[src/rtl/apb_master_param.sv]
// apb_master_param: APB4 requester running one SETUP->ACCESS transfer per accepted command,
// with PSTRB/PPROT, back-to-back issue and an optional stall timeout.
module apb_master_param #(
    parameter int ADDR_W         = 8,
    parameter int DATA_W         = 32,
    parameter int TIMEOUT_CYCLES = 16,
    localparam int STRB_W        = DATA_W / 8
) (
    input  logic              pclk,
    input  logic              presetn,
    input  logic              cmd_valid,
    output logic              cmd_ready,
    input  logic              cmd_write,
    input  logic [ADDR_W-1:0] cmd_addr,
    input  logic [DATA_W-1:0] cmd_wdata,
    input  logic [STRB_W-1:0] cmd_strb,
    input  logic [2:0]        cmd_prot,
    output logic              rsp_valid,
    output logic [DATA_W-1:0] rsp_rdata,
    output logic              rsp_err,
    output logic              rsp_timeout,
    output logic              psel,
    output logic              penable,
    output logic              pwrite,
    output logic [ADDR_W-1:0] paddr,
    output logic [DATA_W-1:0] pwdata,
    output logic [STRB_W-1:0] pstrb,
    output logic [2:0]        pprot,
    input  logic [DATA_W-1:0] prdata,
    input  logic              pready,
    input  logic              pslverr
);
    localparam int CNT_W = TIMEOUT_CYCLES > 1 ? $clog2(TIMEOUT_CYCLES) : 1;
    localparam logic [CNT_W-1:0] CNT_LAST = CNT_W'(TIMEOUT_CYCLES > 0 ? TIMEOUT_CYCLES - 1 : 0);

    typedef enum logic [1:0] {IDLE = 2'd0, SETUP = 2'd1, ACCESS = 2'd2} state_t;

    state_t            state, state_nx;
    logic [CNT_W-1:0]  cnt, cnt_nx;
    logic              psel_nx, penable_nx, pwrite_nx;
    logic [ADDR_W-1:0] paddr_nx;
    logic [DATA_W-1:0] pwdata_nx, rsp_rdata_nx;
    logic [STRB_W-1:0] pstrb_nx;
    logic [2:0]        pprot_nx;
    logic              rsp_valid_nx, rsp_err_nx, rsp_timeout_nx;
    logic              expire;

    assign cmd_ready = (state == IDLE) | ((state == ACCESS) & pready);
    // The abort fires on the edge where the stalled count would reach TIMEOUT_CYCLES.
    assign expire = (TIMEOUT_CYCLES != 0) && (cnt == CNT_LAST);

    always_comb begin
        state_nx       = state;
        cnt_nx         = cnt;
        psel_nx        = psel;
        penable_nx     = penable;
        pwrite_nx      = pwrite;
        paddr_nx       = paddr;
        pwdata_nx      = pwdata;
        pstrb_nx       = pstrb;
        pprot_nx       = pprot;
        rsp_valid_nx   = 1'b0;
        rsp_rdata_nx   = '0;
        rsp_err_nx     = 1'b0;
        rsp_timeout_nx = 1'b0;
        case (state)
            IDLE: if (cmd_valid) begin
                psel_nx  = 1'b1;
                state_nx = SETUP;
            end
            SETUP: begin
                penable_nx = 1'b1;
                cnt_nx     = '0;
                state_nx   = ACCESS;
            end
            ACCESS: if (pready) begin
                rsp_valid_nx = 1'b1;
                rsp_rdata_nx = pwrite ? '0 : prdata;
                rsp_err_nx   = pslverr;
                psel_nx      = cmd_valid;
                penable_nx   = 1'b0;
                state_nx     = cmd_valid ? SETUP : IDLE;
            end else if (expire) begin
                psel_nx        = 1'b0;
                penable_nx     = 1'b0;
                rsp_valid_nx   = 1'b1;
                rsp_err_nx     = 1'b1;
                rsp_timeout_nx = 1'b1;
                state_nx       = IDLE;
            end else begin
                cnt_nx = cnt + 1'b1;
            end
            default: begin
                state_nx   = IDLE;
                cnt_nx     = '0;
                psel_nx    = 1'b0;
                penable_nx = 1'b0;
                pwrite_nx  = 1'b0;
                paddr_nx   = '0;
                pwdata_nx  = '0;
                pstrb_nx   = '0;
                pprot_nx   = '0;
            end
        endcase
        // Accepting only happens in IDLE or on a completing ACCESS edge, both handled above.
        if (cmd_valid && cmd_ready) begin
            paddr_nx  = cmd_addr;
            pwrite_nx = cmd_write;
            pwdata_nx = cmd_wdata;
            pstrb_nx  = cmd_write ? cmd_strb : '0;
            pprot_nx  = cmd_prot;
        end
    end

    always_ff @(posedge pclk or negedge presetn) begin
        if (!presetn) begin
            state       <= IDLE;
            cnt         <= '0;
            psel        <= 1'b0;
            penable     <= 1'b0;
            pwrite      <= 1'b0;
            paddr       <= '0;
            pwdata      <= '0;
            pstrb       <= '0;
            pprot       <= '0;
            rsp_valid   <= 1'b0;
            rsp_rdata   <= '0;
            rsp_err     <= 1'b0;
            rsp_timeout <= 1'b0;
        end else begin
            state       <= state_nx;
            cnt         <= cnt_nx;
            psel        <= psel_nx;
            penable     <= penable_nx;
            pwrite      <= pwrite_nx;
            paddr       <= paddr_nx;
            pwdata      <= pwdata_nx;
            pstrb       <= pstrb_nx;
            pprot       <= pprot_nx;
            rsp_valid   <= rsp_valid_nx;
            rsp_rdata   <= rsp_rdata_nx;
            rsp_err     <= rsp_err_nx;
            rsp_timeout <= rsp_timeout_nx;
        end
    end
endmodule

[config.mk]
export PLATFORM = ihp-sg13g2
export DESIGN_NAME = apb_master_param
export DESIGN_NICKNAME = d
export VERILOG_FILES = /design/src/rtl/apb_master_param.sv
export SDC_FILE = /design/constraint.sdc
export NUM_CORES = 1
export LEC_CHECK = 0
export ABC_AREA = 1
export BUFFER_PORTS_ARGS = -buffer_cell sg13g2_buf_4
export CORE_ASPECT_RATIO = 1.2
export CORE_MARGIN = 18
export CORE_UTILIZATION = 45
export DETAILED_ROUTE_END_ITERATION = 12
export PLACE_DENSITY = 0.84
export SLEW_MARGIN = 5
export SYNTH_ARGS = -nofsm -noshare
export SYNTH_HDL_FRONTEND = slang
export SYNTH_SLANG_ARGS = --single-unit
[constraint.sdc]
create_clock -name pclk -period 2.7 [get_ports pclk]
set_clock_uncertainty 0.1 [all_clocks]
set_input_delay 0.27 -clock pclk [delete_from_list [all_inputs] [get_ports pclk]]
set_output_delay 0.27 -clock pclk [all_outputs]
set_load 0.02 [all_outputs]
==> results of run 1 <==
[cell type report]
cell class	instances	share of cell area, %
inverters	7	0.416
multi-input cells	223	17.4
repair buffers	269	35.6
clock buffers	17	3.74
flip-flops and latches	91	42.6
clock inverters	5	0.260
[synthesized netlist by cell type (2+ instances only)]
library cell and count:
inv_1 6, buf_4 4, a21oi_1 3, buf_1 10, buf_2 5, nand2_2 2, nor2b_1 34, nand2_1 118
dfrbpq_1 91, nand3_1 49, nand4_1 4, nor2_1 5, nand2b_1 4
[worst min path at each step]
stage | from | endpoint | slack [ns] | cells after the start
after CTS | cmd_wdata[2] | pwdata[2] | 0.0003 | 3
after global placement | pwdata[31] | pwdata[31] | 0.18 | 2
after floorplan | cnt[1] | cnt[1] | 0.18 | 2
final | cmd_wdata[2] | pwdata[2] | 0.02 | 3
after global routing | cmd_wdata[17] | pwdata[17] | -0.00002 | 3
after detailed placement | pwdata[5] | pwdata[5] | 0.19 | 2
[state kept, by name (all words and copies together) (netlist names)]
name and flops:
cnt 4, pstrb 4, penable 1, rsp_err 1, state 2, rsp_timeout 1
rsp_rdata 32, psel 1, pprot 3, rsp_valid 1, pwdata 32, pwrite 1
paddr 8
[metrics by stage]
| step | utilization [%] | cell area, µm² | setup slack (ns) | instances | power [mW] |
|---|---|---|---|---|---|
| after floorplan | - | 6490 | 1.56 | 340 | 3.14 |
| after global placement | 64.8 | 9070 | 1.08 | 530 | 3.82 |
| after detailed placement | 64.8 | 9070 | 1.01 | 530 | 3.85 |
| after CTS | 73.7 | 10300 | 0.969 | 603 | 4.68 |
| after global routing | 74.7 | 10500 | 0.837 | 612 | 4.88 |
| final | 74.7 | 10500 | 0.935 | 612 | 4.67 |
[kinds of logic after synthesis]
kind of cell,share of synthesized area (%)
flops,68.7
simple gates,27.2
compound gates,0.754
buf+inv,3.38
[power breakdown]
part	internal, mW	switching (mW)	total [mW]
registers	2.40	0.159	2.56
logic	0.645	0.689	1.33
clock network	0.452	0.326	0.777
total	3.50	1.17	4.67
[worst max-delay path: stages]
cell,delay (ns)
dlygate4sd3_1,0.36
buf_4,0.08
nand2_2,0.05
nand2b_1,0.18
nand2_2,0.13
buf_1,0.15
buf_1,0.16
buf_1,0.16
buf_1,0.18
nand3_1,0.10
nand2_1,0.05
[routing by layer]
| metal | global-route usage, % | share of wire [%] | wire length, µm | vias to the layer above |
|---|---|---|---|---|
| Metal3 | 13.6 | 41 | 7060 | 83 |
| Metal4 | 0.887 | 4.7 | 798 | 0 |
| Metal5 | 0 | 0 | 0 | - |
| Metal1 | - | - | - | 1701 |
| Metal2 | 24.5 | 54 | 9270 | 1496 |
==> impl_metrics.yaml, run 1 <==
clocking:
  cts_setup_buffers: 0
  cts_hold_buf: 51
  cts_buffer_depth: 2
  root_buffer: "buf_4"
  h-tree-depth: 4
  cts_sinks: 91
  numCtsBuffers: 17
  cts_tree: "built"
  clkLatencyLatePin_ns: 0.33
  cts.repair.resized: 0
  clkTransAtPathRegs_ns: 0.04
final_layout:
  multi_input_area_um2: 1820
  final-seq-area_um2: 4460
  nNetsFinal: 694
  layout-drive-gt1-share_pct: 31.2
  n_antenna_cell: 0
  n_fill_cell: 534
  area_growth_pct: 61.2
  final_cell_mix: "171 x buf_4, 118 x nand2_1, 91 x dfrbpq_1"
  layout_commonest_cell: "buf_4"
routing:
  drc: 0
  via_per_inst: 5.36
  firstDrtPassIters: 4
  drt_iter0_markers: 203
  wl_mm: 17.1
  ant_nets: 0
  wl_per_cell_um: 28.0
  vias: 3280
critical_path:
  crit_start: "pready"
  worst_setup_path_start_kind: "primary input"
  path_class: "primary input to flip-flop"
  required_ns: 2.81
  r2r-start: "state[1]"
  r2r_cells: 11
  cp-end-kind: "flip-flop"
  critPathCapture: "pwdata[18]"
  arrival_ns: 1.88
  path_max_fanout: 8
  r2r-end: "pwdata[18]"
  rrSetupSlack_ns: 1.00
floorplan:
  die_w_um: 146
  fp-row-count: 34
  tap_cells: 0
  die_y_um: 168
  start_util_pct: 46.4
  ios: 171
  core-area_um2: 14000
  dieArea_um2: 24400
status:
  violations: "fanout limit"
  status: "finished with violations"
global_routing:
  grt_pass1_wl_mm: 25.0
  track_usage_pct: 9.39
  overflow: 0
  grt_max_degree: 17
  grt_pass1_vias: 3364
  grt_antenna_before_repair: 0
synthesis:
  yosys_warnings: 1
  synth_cells: 340
  synth_top_area_share_pct: 68.7
  synth_area_leader_cell: "dfrbpq_1"
  yosysUniqueCellTypes: 18
  synth-seq-cells: 91
  ys_seq_area_share_pct: 68.7
  ys.flop_type: "dfrbpq_1"
  synth.avg_cell_area_um2: 19.1
  syn-num-nets: 425
  synthesis.area_um2: 6490
  ys_top_cells_by_area: "dfrbpq_1 69%, nand2_1 13%, nand3_1 6.8%"
sta:
  max_freq_mhz: 567
  drv_fanout: 1
  slew-limit-headroom_pct: 90.6
  hold_ws_ns: 0.0159
  finalHoldViolCount: 0
  min_period_ns: 1.76
  rsz0062_at_grt: "false"
  period_share_pct: 65.4
  slew_viol_final: 0
  fin_tns_setup_ns: 0
  setup_viol: 0
  worst_pin_slew_ns: 0.237
power:
  power_density_nw_per_um2: 446
  irDropWorstVdd_uv: 8420
  leakagePower_nw: 337
placement:
  io_buffers: 170
  place_congestion: 0.581
  dpl.hpwl_mm: 12.3
job:
  max_cap_violations: 0
min_path:
  hold_path.class: "primary input to flip-flop"
Power figures use the tool's default switching activity.
==> inputs of run 2 (changes only) <==
Settings changed: CORE_UTILIZATION 45 to 43.
Clock period 2.7 ns to 1.5 ns, I/O delays scaled along.
==> run 2 against run 1 <==
The run still ends with fanout limit unresolved. Routed wire length increased by 6.2%. Non-clock buffer count up 33. Register-to-register slack worse by 0.92 ns. Largest power group unchanged. Highest routed layer is now Metal5.
==> impl_metrics.yaml, run 2 (synthesized netlist as in run 1, its figures left out) <==
status:
  status: "finished with violations"
  violations: "fanout limit"
power:
  p_sw_share_pct: 25.4
  power_frac_comb_pct: 29.7
  power.internal_mw: 6.37
  leakagePower_nw: 359
  irDropWorstVdd_uv: 15300
  p_seq_share_pct: 54.0
  power_density_nw_per_um2: 778
  p_switching_mw: 2.17
  clock_power_share_pct: 16.4
critical_path:
  worst_setup_path_start_kind: "flip-flop"
  crit_start: "state[1]"
  path_class: "flip-flop to flip-flop"
  cp-end-kind: "flip-flop"
  rrSetupSlack_ns: 0.08
  r2r-end: "pstrb[2]"
  required_ns: 1.61
  r2r-start: "state[1]"
  arrival_ns: 1.54
  path_max_fanout: 7
  r2r_cells: 8
sta:
  finalHoldViolCount: 0
  fin_tns_setup_ns: 0
  period_share_pct: 94.9
  max_freq_mhz: 702
  worst_pin_slew_ns: 0.269
  min_period_ns: 1.42
  drv_fanout: 1
  setup_viol: 0
  slew_viol_final: 0
  slew-limit-headroom_pct: 89.3
min_path:
  hold_path.class: "primary input to flip-flop"
  min_from: "cmd_valid"
  hold_path_end: "pwdata[1]"
  hold_path_depth: 4
final_layout:
  final_cell_mix: "172 x buf_4, 118 x nand2_1, 90 x dfrbpq_1"
  n_antenna_cell: 0
  final-seq-area_um2: 4460
  multi_input_area_um2: 1820
  nNetsFinal: 727
  finalNonFillerCells: 645
  area_growth_pct: 69.0
  layout_commonest_cell: "buf_4"
  layout-drive-gt1-share_pct: 31.0
  largestRegisters: "pwdata x32, rsp_rdata x32, paddr x8"
  n_fill_cell: 598
  final_core_util_pct: 74.2
routing:
  ant_nets: 0
  via_per_inst: 5.35
  wl_per_cell_um: 28.2
  drt_iter0_markers: 159
  drc: 0
  wl_mm: 18.2
  vias: 3448
  firstDrtPassIters: 4
clocking:
  cts_sinks: 91
  clkTransAtPathRegs_ns: 0.04
  clkLatencyLatePin_ns: 0.33
  h-tree-depth: 4
  numCtsBuffers: 17
  root_buffer: "buf_4"
  cts_tree: "built"
  cts_buffer_depth: 2
global_routing:
  grt_antenna_before_repair: 0
  track_usage_pct: 9.95
  overflow: 0
  grt_pass1_vias: 3545
  grt_max_degree: 17
  grt_pass1_wl_mm: 27.2
placement:
  place_congestion: 0.576
  dp_cells: 535
  io_buffers: 170
  dpl.hpwl_mm: 12.3
job:
  max_cap_violations: 0
floorplan:
  start_util_pct: 43.9
  dieArea_um2: 25300
  ios: 171
  tap_cells: 0
  fp-row-count: 35
  core-area_um2: 14800
  die_w_um: 148
  die_y_um: 171
## run 2: how the worst max path moves through the flow
stage	to	slack, ns	cells after the start
after CTS	pstrb[1]	0.04	8
after global routing	pstrb[1]	-0.01	8
after global placement	pwdata[20]	0.26	10
after detailed placement	pwdata[21]	0.20	10
final	pstrb[2]	0.08	8
after floorplan	paddr[4]	0.36	10
## run 2: stage by stage
step                      instance area, µm²  setup slack (ns)  hold WS (ns)  total power [mW]
after floorplan                         6490             0.358         0.114              5.65
after global placement                  9120             0.256         0.184              6.89
after detailed placement                9120             0.198         0.186              6.96
after CTS                              11000            0.0419        0.0476              8.51
after global routing                   11000           -0.0105        0.0440              8.90
final                                  11000            0.0760        0.0652              8.54
## run 2: routing by layer
metal	global-route usage (%)	wire, µm	vias up
Metal1	-	-	1772
Metal2	27.4	10500	1598
Metal3	13.9	7260	76
Metal4	0.110	425	2
Metal5	0	3	-
## run 2: worst max-delay path: stages (launching register included)
cell and delay, ns:
dfrbpq_2 0.20, inv_1 0.06, nor2_2 0.09, nand2_2 0.08
nand2b_1 0.08, buf_4 0.12, nand4_1 0.11, dlygate4sd3_1 0.42
nand2_1 0.05
## run 2: final cells by class
cell class              instances  area share, %
flip-flops and latches         91           40.6
clock inverters                 5          0.248
repair buffers                302           38.6
inverters                       7          0.397
clock buffers                  17           3.57
multi-input cells             223           16.6
## run 2: what timing repair did
action	in CTS	in global routing
hold buffers	87	0
setup buffers	0	1
gates resized for setup	0	3
endpoints found under the hold margin	89	0
setup endpoints to repair	0	5
## run 2: power by group through the flow
stage,Clock [mW],Sequential (mW),Combinational [mW]
floorplan,0,4.95,0.702
global placement,0,4.60,2.29
detailed placement,0,4.63,2.33
CTS,1.43,4.60,2.49
global route,1.52,4.66,2.72
finish,1.40,4.61,2.53
